===== src/rtl/hamming74_tx_serializer_if.sv =====
// Byte-in / bit-out bundle for the Hamming(7,4) transmit serializer.
// Handshakes: a byte moves when in_valid && in_ready at a rising clk edge, and a serial bit
// moves when tx_valid && tx_ready at a rising edge. A producer holds its payload stable while
// its valid is high and not yet accepted.
interface hamming74_tx_serializer_if;
  logic [7:0] in_data;
  logic       in_valid;
  logic       in_ready;
  logic [2:0] inject_pos;
  logic       tx_bit;
  logic       tx_valid;
  logic       tx_ready;
  logic       tx_first;
  logic       tx_last;

  modport slave (
    input  in_data, in_valid, inject_pos, tx_ready,
    output in_ready, tx_bit, tx_valid, tx_first, tx_last
  );

  modport master (
    output in_data, in_valid, inject_pos, tx_ready,
    input  in_ready, tx_bit, tx_valid, tx_first, tx_last
  );
endinterface


===== src/rtl/hamming74_tx_serializer.sv =====
// Accepts a byte, encodes each nibble as a Hamming(7,4) codeword [p1 p2 d0 p3 d1 d2 d3]
// and shifts both codewords out LSB-first, low nibble first, with optional bit-flip injection.
module hamming74_tx_serializer #(
  parameter bit INJECT_EN = 1'b1
) (
  input  logic                     clk,
  input  logic                     rst,
  hamming74_tx_serializer_if.slave bus,
  output logic [1:0]               state_dbg
);

  typedef enum logic [1:0] {
    IDLE    = 2'd0,
    SEND_LO = 2'd1,
    SEND_HI = 2'd2
  } state_t;

  state_t     state;
  state_t     state_next;
  logic [2:0] bit_idx;
  logic [2:0] bit_idx_next;
  logic [6:0] cw_lo;
  logic [6:0] cw_hi;
  logic [6:0] mask;
  logic       accept;

  function automatic logic [6:0] encode(input logic [3:0] d);
    logic p1;
    logic p2;
    logic p3;
    p1 = d[0] ^ d[1] ^ d[3];
    p2 = d[0] ^ d[2] ^ d[3];
    p3 = d[1] ^ d[2] ^ d[3];
    return {d[3], d[2], d[1], p3, d[0], p2, p1};
  endfunction

  // The same injected position is flipped in both codewords of the byte.
  always_comb begin
    mask = '0;
    if (INJECT_EN && (bus.inject_pos != 3'd0)) begin
      mask = 7'd1 << (bus.inject_pos - 3'd1);
    end
  end

  assign accept = (state == IDLE) && bus.in_valid;

  always_ff @(posedge clk or posedge rst) begin
    if (rst) begin
      state   <= IDLE;
      bit_idx <= '0;
      cw_lo   <= '0;
      cw_hi   <= '0;
    end else begin
      state   <= state_next;
      bit_idx <= bit_idx_next;
      if (accept) begin
        cw_lo <= encode(bus.in_data[3:0]) ^ mask;
        cw_hi <= encode(bus.in_data[7:4]) ^ mask;
      end
    end
  end

  always_comb begin
    state_next   = state;
    bit_idx_next = bit_idx;
    case (state)
      IDLE: begin
        if (bus.in_valid) begin
          state_next   = SEND_LO;
          bit_idx_next = '0;
        end
      end
      SEND_LO: begin
        if (bus.tx_ready) begin
          if (bit_idx == 3'd6) begin
            state_next   = SEND_HI;
            bit_idx_next = '0;
          end else begin
            bit_idx_next = bit_idx + 3'd1;
          end
        end
      end
      SEND_HI: begin
        if (bus.tx_ready) begin
          if (bit_idx == 3'd6) begin
            state_next   = IDLE;
            bit_idx_next = '0;
          end else begin
            bit_idx_next = bit_idx + 3'd1;
          end
        end
      end
      default: begin
        state_next   = IDLE;
        bit_idx_next = '0;
      end
    endcase
  end

  // Outputs decode registered state only; in_ready is also held low during reset.
  always_comb begin
    bus.in_ready = (state == IDLE) && !rst;
    bus.tx_valid = (state != IDLE);
    bus.tx_bit   = 1'b0;
    case (state)
      SEND_LO: bus.tx_bit = cw_lo[bit_idx];
      SEND_HI: bus.tx_bit = cw_hi[bit_idx];
      default: bus.tx_bit = 1'b0;
    endcase
    bus.tx_first = (state != IDLE) && (bit_idx == 3'd0);
    bus.tx_last  = (state == SEND_HI) && (bit_idx == 3'd6);
    state_dbg    = state;
  end

endmodule


===== src/flat_wrapper.sv =====
// flat-port wrapper written by rule: the top's interface ports become plain ports
module hamming74_tx_serializer_flat 
#(
  parameter bit INJECT_EN = 1'b1
)
  (clk, rst, state_dbg, bus_in_data, bus_in_valid, bus_inject_pos, bus_tx_ready, bus_in_ready, bus_tx_bit, bus_tx_valid, bus_tx_first, bus_tx_last);
  hamming74_tx_serializer_if bus_i ();
  input  logic clk;
  input  logic rst;
  output logic [1:0] state_dbg;
  input wire logic [$bits(bus_i.in_data)-1:0] bus_in_data;
  input wire logic [$bits(bus_i.in_valid)-1:0] bus_in_valid;
  input wire logic [$bits(bus_i.inject_pos)-1:0] bus_inject_pos;
  input wire logic [$bits(bus_i.tx_ready)-1:0] bus_tx_ready;
  output wire logic [$bits(bus_i.in_ready)-1:0] bus_in_ready;
  output wire logic [$bits(bus_i.tx_bit)-1:0] bus_tx_bit;
  output wire logic [$bits(bus_i.tx_valid)-1:0] bus_tx_valid;
  output wire logic [$bits(bus_i.tx_first)-1:0] bus_tx_first;
  output wire logic [$bits(bus_i.tx_last)-1:0] bus_tx_last;
  assign bus_i.in_data = bus_in_data;
  assign bus_i.in_valid = bus_in_valid;
  assign bus_i.inject_pos = bus_inject_pos;
  assign bus_i.tx_ready = bus_tx_ready;
  assign bus_in_ready = bus_i.in_ready;
  assign bus_tx_bit = bus_i.tx_bit;
  assign bus_tx_valid = bus_i.tx_valid;
  assign bus_tx_first = bus_i.tx_first;
  assign bus_tx_last = bus_i.tx_last;
  hamming74_tx_serializer #(.INJECT_EN(INJECT_EN)) u_core (.clk(clk), .rst(rst), .bus(bus_i), .state_dbg(state_dbg));
endmodule

===== config.mk =====
export PLATFORM = ihp-sg13g2
export DESIGN_NAME = hamming74_tx_serializer_flat
export DESIGN_NICKNAME = d
export VERILOG_FILES = /design/src/rtl/hamming74_tx_serializer_if.sv /design/src/rtl/hamming74_tx_serializer.sv /design/src/flat_wrapper.sv
export SDC_FILE = /design/constraint.sdc
export NUM_CORES = 1
export LEC_CHECK = 0
export ABC_AREA = 1
export BUFFER_PORTS_ARGS = -buffer_cell sg13g2_buf_2
export CAP_MARGIN = 5
export CORE_MARGIN = 25
export CORE_UTILIZATION = 32
export CTS_BUF_LIST = sg13g2_buf_4
export DETAILED_ROUTE_END_ITERATION = 8
export RECOVER_POWER = 25
export SETUP_SLACK_MARGIN = 0.5
export SYNTH_ARGS = -nofsm -noshare
export SYNTH_HDL_FRONTEND = slang
export SYNTH_SLANG_ARGS = --single-unit

===== constraint.sdc =====
create_clock -name clk -period 1.1 [get_ports clk]
set_clock_uncertainty 0.2 [all_clocks]
set_input_delay 0.165 -clock clk [delete_from_list [all_inputs] [get_ports clk]]
set_output_delay 0.165 -clock clk [all_outputs]
set_load 0.02 [all_outputs]

===== ihp-sg13g2_excerpts/config.mk =====
# Some lines of ihp-sg13g2/config.mk
# A value set with ?= is a default, which the design's own settings replace.
export DONT_USE_CELLS += \
sg13g2_lgcp_1 \
sg13g2_sighold \
sg13g2_slgcp_1 \
sg13g2_dfrbp_2
export CORE_MARGIN ?= 17.5
export PLACE_DENSITY ?= 0.65
export MIN_ROUTING_LAYER    ?= Metal2
export MAX_ROUTING_LAYER    ?= Metal5

===== ihp-sg13g2_excerpts/tech.lef =====
# Some lines of ihp-sg13g2/lef/sg13g2_tech.lef
LAYER Metal2
  TYPE ROUTING ;
  DIRECTION VERTICAL ;
  PITCH 0.48 ;
  WIDTH 0.20 ;
END Metal2
LAYER Metal3
  TYPE ROUTING ;
  DIRECTION HORIZONTAL ;
  PITCH 0.42 ;
  WIDTH 0.20 ;
END Metal3
LAYER Metal4
  TYPE ROUTING ;
  DIRECTION VERTICAL ;
  PITCH 0.48 ;
  WIDTH 0.20 ;
END Metal4
LAYER Metal5
  TYPE ROUTING ;
  DIRECTION HORIZONTAL ;
  PITCH 0.42 ;
  WIDTH 0.20 ;
END Metal5
# Some lines of ihp-sg13g2/lef/sg13g2_stdcell.lef
SITE CoreSite
  CLASS CORE ;
  SIZE 0.48 BY 3.78 ;
END CoreSite

===== ihp-sg13g2_excerpts/setRC.tcl =====
# Some lines of ihp-sg13g2/setRC.tcl
# Resistance in kohm and capacitance in pF, per um of wire. Final timing uses extracted values instead.
set_layer_rc -layer Metal2 -resistance 2.53519E-03 -capacitance 1.69121E-04
set_layer_rc -layer Metal3 -resistance 1.54329E-03 -capacitance 1.82832E-04
set_layer_rc -layer Metal4 -resistance 6.31424E-04 -capacitance 1.66454E-04
set_layer_rc -layer Metal5 -resistance 6.84051E-04 -capacitance 8.57431E-05
set_wire_rc -signal -resistance 2.07259E-03 -capacitance 1.73072E-04
set_wire_rc -clock -resistance 2.48603E-03 -capacitance 1.44812E-04

===== ihp-sg13g2_excerpts/cells.lib =====
/* An excerpt, not the whole library; the values are those that the flow read. Cells: for some kinds
   of gate, the type with the most total area after synthesis (run 1). Some cells of the worst setup
   path after layout (run 1) are included. Some of that path's arcs have their delay table, in full.
   Everything else is left out. */
/* ihp-sg13g2/lib/sg13g2_stdcell_typ_1p20V_25C.lib */
library (sg13g2_stdcell_typ_1p20V_25C) {
  delay_model : table_lookup;
  capacitive_load_unit (1,pf);
  leakage_power_unit : "1pW";
  time_unit : "1ns";
  voltage_unit : "1V";
  nom_temperature : 25;
  nom_voltage : 1.2;
  operating_conditions (sg13g2_stdcell_typ_1p20V_25C) {
    process : 1;
    temperature : 25;
    voltage : 1.2;
  }
  lu_table_template (TIMING_DELAY_7x7ds1) {
    variable_1 : input_net_transition;
    variable_2 : total_output_net_capacitance;
  }
  cell (sg13g2_buf_8) {
    area : 23.5872;
    pin (X) {
      direction : "output";
      function : "A";
      timing () {
        related_pin : "A";
        timing_sense : positive_unate;
        timing_type : combinational;
        cell_fall (TIMING_DELAY_7x7ds1) {
          index_1 ("0.0186, 0.0966, 0.174, 0.3294, 0.6408, 1.263, 2.5074");
          index_2 ("0.001, 0.1872, 0.312, 0.5184, 0.864, 1.44, 2.4");
          values ( \
            "0.0630408, 0.128584, 0.164302, 0.222447, 0.319423, 0.480942, 0.749679", \
            "0.100198, 0.166951, 0.202729, 0.260967, 0.357986, 0.519298, 0.787991", \
            "0.124937, 0.193854, 0.229647, 0.287936, 0.384826, 0.546217, 0.814808", \
            "0.160674, 0.234479, 0.270332, 0.328381, 0.425315, 0.58644, 0.855168", \
            "0.209615, 0.292884, 0.329405, 0.386781, 0.483137, 0.643491, 0.912004", \
            "0.270826, 0.368124, 0.405768, 0.465241, 0.5607, 0.720198, 0.98756", \
            "0.347584, 0.465706, 0.509064, 0.569767, 0.666411, 0.82741, 1.09411" \
          );
        }
      }
    }
    pin (A) {
      direction : "input";
      capacitance : 0.00856578;
    }
  }
  cell (sg13g2_dfrbpq_1) {
    area : 48.9888;
    cell_leakage_power : 510.516;
    pin (Q) {
      direction : "output";
      function : "IQ";
    }
    pin (CLK) {
      direction : "input";
      capacitance : 0.00276968;
    }
    pin (D) {
      direction : "input";
      capacitance : 0.00141962;
    }
    pin (RESET_B) {
      direction : "input";
      capacitance : 0.00508666;
    }
    ff (IQ,IQN) {
      clear : "RESET_B'";
      clocked_on : "CLK";
      next_state : "D";
    }
  }
  cell (sg13g2_inv_1) {
    area : 5.4432;
    cell_leakage_power : 63.0032;
    pin (Y) {
      direction : "output";
      function : "!(A)";
    }
    pin (A) {
      direction : "input";
      capacitance : 0.00286745;
    }
  }
  cell (sg13g2_nand2_1) {
    area : 7.2576;
    cell_leakage_power : 81.2456;
    pin (Y) {
      direction : "output";
      function : "!(A*B)";
      timing () {
        related_pin : "A";
        timing_sense : negative_unate;
        timing_type : combinational;
        cell_fall (TIMING_DELAY_7x7ds1) {
          index_1 ("0.0186, 0.0966, 0.174, 0.3294, 0.6408, 1.263, 2.5074");
          index_2 ("0.001, 0.0234, 0.039, 0.0648, 0.108, 0.18, 0.3");
          values ( \
            "0.0301493, 0.124142, 0.187883, 0.29313, 0.469409, 0.762919, 1.25192", \
            "0.0529312, 0.165599, 0.230177, 0.335584, 0.511926, 0.805905, 1.2946", \
            "0.0657727, 0.201198, 0.27019, 0.377409, 0.55381, 0.84744, 1.33675", \
            "0.083334, 0.257155, 0.338092, 0.455491, 0.636576, 0.930417, 1.41947", \
            "0.108238, 0.339725, 0.442995, 0.58445, 0.789091, 1.09727, 1.58804", \
            "0.142924, 0.458353, 0.594399, 0.778627, 1.03151, 1.38982, 1.91688", \
            "0.191579, 0.617376, 0.80621, 1.05328, 1.38733, 1.84044, 2.47157" \
          );
        }
      }
    }
    pin (A) {
      direction : "input";
      capacitance : 0.00288593;
    }
    pin (B) {
      direction : "input";
      capacitance : 0.00297812;
    }
  }
}

# Use of the excerpt's cells after synthesis (run 1)
# synth_cell_usage
lib_cell,n,area_um2
dfrbpq_1,19,930.8
nand2_1,58,420.9
inv_1,31,168.7
buf_8,1,23.6
other types (17),92,870.9
all cells,201,2414.9

# Slew, load and delay along the final worst setup path (run 1)
# With extracted wires. A load is pins plus wire; the timer also models wire resistance, so a delay can differ from the table's value at that load.
# layout_launch
path_kind,reg2out
launch_clk_at_ns,0.1902
# layout_path_arcs
lib_cell,arc,edge_in_out,wire_delay_in_ns,input_slew_ns,load_cap_pF,cell_delay_ns
dfrbpq_2,CLK to Q,rise to fall,0.0000,0.0401,0.0185,0.2009
buf_8,A to X,fall to fall,0.0002,0.0411,0.0256,0.0824
inv_8,A to Y,fall to rise,0.0004,0.0254,0.0230,0.0258
nand2_2,A to Y,rise to fall,0.0002,0.0200,0.0188,0.0674
nor2_2,B to Y,fall to rise,0.0002,0.0690,0.0206,0.1115
a21oi_2,A1 to Y,rise to fall,0.0003,0.1056,0.0096,0.0870
nand2_1,B to Y,fall to rise,0.0002,0.0596,0.0041,0.0500
nand2_1,A to Y,rise to fall,0.0000,0.0372,0.0066,0.0599
nand2_2,B to Y,fall to rise,0.0000,0.0529,0.0120,0.0530
buf_8,A to X,rise to rise,0.0002,0.0424,0.0255,0.0768
# layout_capture
arrival_time_ns,1.0072
t_required_ns,0.7350
setup_slack_ns,-0.2722

==> impl_metrics.toml, run 1 <==
[run_status]
outcome = "complete, but fails checks"
violations = "negative setup slack"

[floorplanning]
fp.dieH_um = 137
nWellTaps = 0
die_w_um = 137
die_area_um2 = 18700
start_util = 0.336
io-pin-count = 22
core_area_um2 = 7190
row_count = 22

[cts]
clock-root-buffer = "buf_4"
htreeDepth = 2
clockBufferDepth = 2
numCtsBuffers = 5
insertion_delay_ns = 0.19
cts_tree = "done"
clk_pin_slew_ns = 0.04
cts.sinks = 19

[route]
post_drt_wl_per_cell_um = 18.8
via_per_inst = 5.15
routed_wl_mm = 5.00
drt-initial-drc-count = 81
via_count = 1365
drtPass1Iterations = 4
drc = 0
ant_nets = 0

[power]
comb_power_share = 0.487
seqPwrFrac = 0.423
power.density_nw_per_um2 = 1080
p_int_uw = 2480
p_clk_frac = 0.090
switching_share = 0.310
switchingPower_uw = 1110
ir_worst_vdd_uv = 13600
p_leak_uw = 0.260

[finish]
area_delta_synth_final_pct = 37.9
final_common_cell = "nand2_1"
fillCellCount = 458
final_nets = 281
final_design_area_no_fill_um2 = 3330
final_layout_size_suffix_gt1_frac = 0.294
finalNonFillerCells = 265
layout_common_cells = "54 x nand2_1, 29 x inv_1, 26 x buf_1"
utilization = 0.463
antenna_cells = 0

[critical_path]
worst-path-buf-inv = 3
crit_fanout = 5
criticalPathCategory = "reg2out"
required_ns = 0.73
path_cells = "buf_8 -> inv_8 -> nand2_2 -> nor2_2 -> a21oi_2 -> nand2_1 -> nand2_1 -> nand2_2 -> buf_8"
cpLargestDelayFamily = "simple AND/OR/NAND/NOR gates"
worst_setup_path_end_kind = "output pin"
timing.rr.end = "u_core.state_dbg[1]"
rr_worst_depth = 12
cp_slowest_stage_delay_ns = 0.20
crit_path_top_delay_cell = "dfrbpq_2"
start_kind = "register"
cp.arrival_ns = 1.01
r2r_start = "u_core.bit_idx[0]"
r2r_slack_ns = -0.18

[synth]
syn_nets = 216
postSynthCellCount = 201
seq_area_frac_synth = 0.385
synth_area_um2 = 2410
synth_seq_cells = 19
avgSynthCellArea_um2 = 12.0
ys.warnings.count = 1
ys_types = 21

[global_route]
grt_pass1_vias = 1422
grt_pass1_wl_mm = 8.03
grtUsageTotal = 0.0370
antenna_found_initial = 0
grt-ovfl-total = 0
grt_max_degree = 9

[timing]
worstMarginPinSlew_ns = 0.252
relSlewSlack = 0.899
finalCriticalPeriod_ns = 1.37
fin_crit_sh = 1.25
finalSetupViolCount = 15
whs_ns = 0.00775
hold_viol = 0
rsz0062_at_grt = "yes"
drv_fanout = 0
drv_slew = 0
worst_slack_ns = -0.272
max_freq_mhz = 729

[place]
place_inst = 248
dpl.hpwl_mm = 3.85
preCtsSetupSlack_ns = -0.0663
place_area_um2 = 2850
port_buffers = 21
place_congestion = 0.513

[worst_hold_path]
hold_path_class = "in2reg"
whs_endpoint = "u_core.cw_hi[2]"
holdCritStartpoint = "bus_in_data[4]"
hold_depth = 3

[flow_run]
cap_viol_max_count = 0
-- worst max-delay path by stage --
stage / start / endpoint / slack [ns] / cells after the start
after floorplan: u_core.state_dbg[1] / u_core.state_dbg[1] / 0.02 / 7
after detailed placement: u_core.bit_idx[0] / bus_tx_bit / -0.07 / 11
after CTS: u_core.bit_idx[0] / bus_tx_bit / -0.24 / 10
after global placement: u_core.bit_idx[1] / bus_tx_bit / -0.05 / 8
after global routing: u_core.bit_idx[0] / bus_tx_bit / -0.36 / 11
final: u_core.bit_idx[0] / bus_tx_bit / -0.27 / 9
-- synth_stat cells --
library cell   n  area [um^2]
a21oi_1       10         90.7
a22oi_1        1         10.8
buf_2          2         18.1
buf_8          1         23.6
dfrbpq_1      19          931
inv_1         31          169
inv_2          1         7.26
inv_8          1         18.1
nand2_1       58          421
nand2_2        1         10.9
nand2b_1       5         45.4
nand3_1       20          181
nand4_1        1         10.9
nor2_1        21          152
nor2_2         2         21.8
nor2b_1        4         36.3
nor2b_2        1         12.7
nor3_1         5         45.4
o21ai_1        7         63.5
xnor2_1        7          102
xor2_1         3         43.5
-- registers in the layout, indices dropped and copies added (netlist names) --
signal            flops
u_core.cw_hi          7
u_core.cw_lo          7
u_core.bit_idx        3
u_core.state_dbg      2
-- layer usage --
metal	vias to the layer above	wire length, um	GRT usage
Metal5	-	0	0
Metal1	767	-	-
Metal4	0	53	0
Metal3	8	2290	0.0640
Metal2	590	2650	0.0863
-- per-stage QoR --
step,TNS (ns),power (uW)
6_report,-1.14,3590
5_1_grt,-2.42,3840
4_1_cts,-1.17,3510
3_5_place_dp,-0.138,2770
3_3_place_gp,-0.0852,2760
2_1_floorplan,0,2400
-- logic make-up (layout without fill, tap and decap cells) --
kind of cell    Yosys count  count (layout)  synth area share
simple gates            118             118             0.388
buf+inv                  36             100            0.0977
flops                    19              19             0.385
compound gates           18              18            0.0684
xor+xnor                 10              10            0.0601
-- power groups by stage --
stage | clock network, uW | registers, uW | logic [uW]
finish | 324 | 1520 | 1750
global route | 366 | 1550 | 1920
CTS | 332 | 1530 | 1650
detailed placement | 0 | 1520 | 1250
global placement | 0 | 1520 | 1240
floorplan | 0 | 1510 | 897
-- area by class of cell --
class                           count  area [um^2]  area share
Clock buffer                        5         72.6      0.0218
Clock inverter                      1         5.44     0.00163
Inverter                           33          214      0.0643
Multi-Input combinational cell    146         1360       0.409
Sequential cell                    19          938       0.282
Timing Repair Buffer               61          738       0.222
-- tightest hold or removal path: cells and delay by family --
| family | cells | cell delay (ns) |
|---|---|---|
| buf+inv | 1 | 0.08 |
| compound gates | 2 | 0.11 |
-- repair_timing --
action,CTS,global route
cloned,0,0
endpoints found under the setup margin,26,38
endpoints found under the hold margin,3,1
pin swaps,6,11
setup buffers,7,4
resized for setup,31,13
Power figures use the tool's default switching activity.
==> run 2: changes to the inputs <==
--- a/config.mk
+++ b/config.mk
@@ -8,12 +8,14 @@
 export ABC_AREA = 1
 export BUFFER_PORTS_ARGS = -buffer_cell sg13g2_buf_2
 export CAP_MARGIN = 5
+export CORE_ASPECT_RATIO = 0.75
 export CORE_MARGIN = 25
 export CORE_UTILIZATION = 32
 export CTS_BUF_LIST = sg13g2_buf_4
 export DETAILED_ROUTE_END_ITERATION = 8
 export RECOVER_POWER = 25
 export SETUP_SLACK_MARGIN = 0.5
+export SKIP_LAST_GASP = 1
 export SYNTH_ARGS = -nofsm -noshare
 export SYNTH_HDL_FRONTEND = slang
 export SYNTH_SLANG_ARGS = --single-unit
==> run 2 against run 1 <==
Against the previous run:
- sequential power barely moved
- clock power fell by 1%
- critical path type unchanged
- non-clock buffer count fell by 5
- global-route usage barely moved
- the flow still finishes with violations (negative setup slack)
==> impl_metrics.toml, run 2 (same netlist as run 1, synthesis figures left out) <==
[critical_path]
worst_setup_path_end_kind = "output pin"
rr_worst_depth = 12
criticalPathCategory = "reg2out"
cp.arrival_ns = 0.97
crit_top_cell = "buf_8"
r2r_slack_ns = -0.14
r2r_start = "u_core.bit_idx[0]"
cpLargestDelayFamily = "simple AND/OR/NAND/NOR gates"
startpoint = "u_core.bit_idx[0]"
timing.rr.end = "u_core.state_dbg[1]"
worst-path-buf-inv = 3
required_ns = 0.73
start_kind = "register"
path_cells = "buf_8 -> buf_8 -> nor2_1 -> nor3_2 -> a21oi_1 -> nand2_1 -> nand2_1 -> nand2_2 -> buf_8"
crit_path_top_delay_cell = "dfrbpq_2"
path_depth = 9
crit_fanout = 6
setup.worst_path.end = "bus_tx_bit"
cp_slowest_stage_delay_ns = 0.19

[timing]
max_freq_mhz = 750
fin_crit_sh = 1.21
rsz0062_at_grt = "yes"
finalSetupViolCount = 6
hold_viol = 0
drv_slew = 0
drv_fanout = 0
relSlewSlack = 0.919
worstMarginPinSlew_ns = 0.202
worst_slack_ns = -0.234
finalCriticalPeriod_ns = 1.33

[cts]
clock-root-buffer = "buf_4"
clockBufferDepth = 2
ctsHoldBuffers = 0
htreeDepth = 2
cts.sinks = 19
numCtsBuffers = 5
clk_pin_slew_ns = 0.04
cts_tree = "done"
insertion_delay_ns = 0.18

[finish]
antenna_cells = 0
reg_top3 = "u_core.cw_hi: 7 flops, u_core.cw_lo: 7 flops, u_core.bit_idx: 3 flops"
layout_common_cells = "45 x nand2_1, 30 x inv_1, 21 x buf_2"
utilization = 0.466
final_common_cell = "nand2_1"
final_nets = 276
finalNonFillerCells = 260
final_layout_size_suffix_gt1_frac = 0.323
area_delta_synth_final_pct = 38.4

[route]
routed_wl_mm = 5.00
drc = 0
drt-initial-drc-count = 28
via_count = 1335
ant_nets = 0
via_per_inst = 5.13
drtPass1Iterations = 4
post_drt_wl_per_cell_um = 19.2

[power]
ir_worst_vdd_uv = 9380
power.density_nw_per_um2 = 1080
power_uw = 3620
p_leak_uw = 0.262

[global_route]
grt_max_degree = 9
grt_pass1_vias = 1420
grtUsageTotal = 0.0372
grt_busiest_layer = "Metal2"
antenna_found_initial = 0
grt_util_metal3 = 0.0683
grt_use_metal4 = 0
metal2_usage = 0.0817
grt_pass1_wl_mm = 7.88
grt-ovfl-total = 0

[place]
port_buffers = 21
place_congestion = 0.479
dpl.hpwl_mm = 3.97
preCtsSetupSlack_ns = -0.0699
place_inst = 245

[run_status]
outcome = "complete, but fails checks"
violations = "negative setup slack"

[floorplanning]
io-pin-count = 22
core_area_um2 = 7170
start_util = 0.337
row_count = 19
fp.dieH_um = 125
nWellTaps = 0
die_w_um = 150
die_area_um2 = 18800

[flow_run]
cap_viol_max_count = 0

[worst_hold_path]
hold_path_class = "in2reg"
holdCritStartpoint = "bus_in_data[4]"
==> run 2: cell count changes in the layout (fill, tap and decap cells not counted), sizes merged <==
| cell | before | now |
|---|---|---|
| buf | 66 | 61 |
==> run 2: final cells by class <==
cell class / instances / area (um^2)
Clock buffer: 5 / 72.6
Clock inverter: 1 / 5.44
Fill cell: 448 / 3830
Inverter: 33 / 216
Multi-Input combinational cell: 146 / 1370
Sequential cell: 19 / 938
Timing Repair Buffer: 56 / 737
==> run 2: metal layers <==
layer / wire length (um) / share of wire
Metal5: 0 / 0
Metal4: 57 / 0.011
Metal3: 2370 / 0.47
Metal2: 2570 / 0.51
==> run 2: stage by stage <==
step	hold WS, ns	cell area, um^2	setup TNS, ns
after floorplan	0.0692	2500	0
after global placement	0.0825	2880	-0.0662
after detailed placement	0.0844	2880	-0.0699
after CTS	0.00785	3160	-0.722
after global routing	0.00929	3340	-1.60
final	0.0139	3340	-0.787
==> run 2: worst min path at each step <==
stage                 endpoint  slack (ns)  cells after the start
2_1_floorplan  u_core.cw_hi[0]        0.07                      2
3_3_place_gp   u_core.cw_hi[1]        0.08                      2
3_5_place_dp   u_core.cw_lo[3]        0.08                      2
4_1_cts        u_core.cw_hi[2]       0.008                      3
5_1_grt        u_core.cw_hi[2]       0.009                      3
6_report       u_core.cw_hi[2]        0.01                      3
==> run 2: worst reg2reg max path, stage delays in order (launching register included) <==
cell      delay, ns
dfrbpq_2       0.19
buf_8          0.09
inv_8          0.03
nand2_2        0.07
nor2_2         0.08
buf_2          0.10
inv_4          0.03
buf_8          0.07
nand2_2        0.03
nor2b_2        0.12
inv_1          0.04
nand2_1        0.04
nand2_2        0.05
==> run 2: repair_timing <==
item                                   CTS  global route
pin swaps                                5             6
setup buffers                            6             3
setup endpoints to repair               40            26
resized for setup                       17            27
endpoints found under the hold margin    0             0
==> run 2: power by group <==
part | internal [uW] | total [uW] | switching [uW]
logic | 938 | 1770 | 828
clock network | 170 | 320 | 150
registers | 1380 | 1530 | 150
total | 2490 | 3620 | 1130
==> run 3: changes to the inputs <==
--- a/config.mk
+++ b/config.mk
@@ -13,6 +13,7 @@
 export CORE_UTILIZATION = 32
 export CTS_BUF_LIST = sg13g2_buf_4
 export DETAILED_ROUTE_END_ITERATION = 8
+export PLACE_DENSITY = 0.5
 export RECOVER_POWER = 25
 export SETUP_SLACK_MARGIN = 0.5
 export SKIP_LAST_GASP = 1
==> run 3 against run 2 <==
Against the previous run:
- the run still ends with negative setup slack unresolved
- first-iteration DRC count grew 50%
- register-to-register slack worse by 0.08 ns
- utilization increased by 2.4 points
- die area stayed put
- combinational power up 12%
- hold slack lost 0.0090 ns
- critical path depth did not move
- setup slack got worse by 0.013 ns
- global-route usage increased by 0.31 points
- total power is 6.0% higher
- cell count rose by 6.2%
- clock power grew 6.2%
- highest routed layer unchanged
==> impl_metrics.toml, run 3 (same netlist as run 1, synthesis figures left out) <==
[run_status]
outcome = "complete, but fails checks"
violations = "negative setup slack"

[worst_hold_path]
hold_path_class = "in2reg"
hold_depth = 3
whs_endpoint = "u_core.cw_hi[2]"
holdCritStartpoint = "bus_in_data[4]"

[route]
routed_wl_mm = 5.28
ant_nets = 0
drc = 0
drt-initial-drc-count = 42
via_count = 1370
via_per_inst = 4.96
post_drt_wl_per_cell_um = 19.1
drtPass1Iterations = 4

[finish]
final_layout_size_suffix_gt1_frac = 0.319
final_common_cell = "nand2_1"
final_design_area_no_fill_um2 = 3520
antenna_cells = 0
layout_common_cells = "51 x nand2_1, 31 x inv_1, 26 x buf_1"
final_nets = 290
area_delta_synth_final_pct = 45.6
reg_top3 = "u_core.cw_hi: 7 flops, u_core.cw_lo: 7 flops, u_core.bit_idx: 3 flops"
finalNonFillerCells = 276

[critical_path]
worst_setup_path_end_kind = "output pin"
cp.arrival_ns = 0.98
cp_slowest_stage_delay_ns = 0.18
timing.rr.end = "u_core.state_dbg[1]"
path_depth = 9
crit_fanout = 8
worst-path-buf-inv = 6
rr_worst_depth = 13
r2r_start = "u_core.bit_idx[0]"
criticalPathCategory = "reg2out"
path_cells = "buf_8 -> inv_8 -> nand2_2 -> nor2_2 -> buf_1 -> inv_2 -> buf_1 -> nor2b_2 -> buf_8"
crit_path_top_delay_cell = "dfrbpq_1"
required_ns = 0.73
cpLargestDelayFamily = "buffers and inverters"
r2r_slack_ns = -0.22
start_kind = "register"

[cts]
cts.sinks = 19
clock-root-buffer = "buf_4"
clockBufferDepth = 2
clk_pin_slew_ns = 0.04
cts_tree = "done"
ctsHoldBuffers = 0
insertion_delay_ns = 0.19
htreeDepth = 2
numCtsBuffers = 5

[timing]
rsz0062_at_grt = "yes"
drv_fanout = 0
timing.setup.tns_ns = -1.29
hold_viol = 0
worstMarginPinSlew_ns = 0.209
worst_slack_ns = -0.247
drv_slew = 0
relSlewSlack = 0.916
fin_crit_sh = 1.22
finalSetupViolCount = 10
finalCriticalPeriod_ns = 1.35
max_freq_mhz = 743

[power]
switching_share = 0.309
ir_worst_vdd_uv = 6330
p_int_uw = 2650
power.density_nw_per_um2 = 1090
switchingPower_uw = 1190
seqPwrFrac = 0.395
p_clk_frac = 0.089
p_leak_uw = 0.248
comb_power_share = 0.517

[floorplanning]
core_area_um2 = 7170
nWellTaps = 0
start_util = 0.337
row_count = 19
io-pin-count = 22
die_w_um = 150
die_area_um2 = 18800
fp.dieH_um = 125

[global_route]
grt_pass1_vias = 1441
grt-ovfl-total = 0
antenna_found_initial = 0
grtUsageTotal = 0.0403
grt_pass1_wl_mm = 8.55
grt_max_degree = 9

[place]
place_inst = 252
place_area_um2 = 2930
dpl.hpwl_mm = 4.22
place_congestion = 0.478
port_buffers = 21

[flow_run]
cap_viol_max_count = 0
[run 3: cell types whose count changed in the layout (fill, tap and decap cells not counted), moves of 2 or more]
| cell | previous run | this run |
|---|---|---|
| buf_8 | 10 | 17 |
| inv_2 | 0 | 2 |
| nand2_1 | 45 | 51 |
| buf_1 | 20 | 26 |
| dfrbpq_1 | 15 | 17 |
| nand2_2 | 14 | 8 |
| buf_2 | 21 | 24 |
| dfrbpq_2 | 4 | 2 |
[run 3: what timing repair did]
action,4_1_cts,5_1_grt
pin swaps,6,10
gates resized for setup,27,27
setup endpoints to repair,37,32
setup buffers,9,7
[run 3: cell type report]
type	instances	area (um^2)
clock buffers	5	72.6
clock inverters	3	16.3
fillers	467	3650
inverters	33	214
multi-input cells	146	1370
flip-flops and latches	19	934
repair buffers	70	913
[run 3: how the worst max path moves through the flow]
| stage | start | slack, ns | endpoint |
|---|---|---|---|
| after floorplan | u_core.state_dbg[1] | 0.02 | u_core.state_dbg[1] |
| after global placement | u_core.bit_idx[0] | -0.05 | bus_tx_bit |
| after detailed placement | u_core.bit_idx[0] | -0.05 | bus_tx_bit |
| after CTS | u_core.bit_idx[0] | -0.25 | bus_tx_bit |
| after global routing | u_core.bit_idx[0] | -0.33 | bus_tx_last |
| final | u_core.bit_idx[0] | -0.25 | bus_tx_last |
[run 3: per-stage QoR]
step                hold slack [ns]  total power, uW  utilization  setup slack, ns
floorplan                    0.0692             2400            -           0.0211
global placement             0.0849             2880        0.408          -0.0465
detailed placement           0.0808             2870        0.408          -0.0468
CTS                         0.00448             3610        0.461           -0.245
global route              0.0000690             4070        0.490           -0.327
finish                      0.00485             3840        0.490           -0.247
[run 3: worst reg2reg max path: stages, from the launching register on]
cell      delay (ns)
dfrbpq_1        0.18
buf_8           0.09
inv_8           0.03
nand2_2         0.07
nor2_2          0.10
buf_1           0.09
inv_2           0.03
buf_1           0.07
buf_2           0.08
nand2_2         0.03
nor2b_2         0.13
inv_1           0.05
nand2_1         0.03
nand2_1         0.04
[run 3: per-layer routing]
| metal | vias up | wire (um) | global-route usage |
|---|---|---|---|
| Metal1 | 786 | - | - |
| Metal5 | - | 0 | 0 |
| Metal3 | 10 | 2300 | 0.0677 |
| Metal4 | 0 | 22 | 0 |
| Metal2 | 574 | 2950 | 0.0965 |
[run 3: power groups by stage]
stage	sequential (uW)	combinational, uW	clock, uW
finish	1510	1980	340
detailed placement	1520	1350	0
floorplan	1510	897	0
global placement	1530	1350	0
CTS	1510	1750	347
global route	1540	2150	379
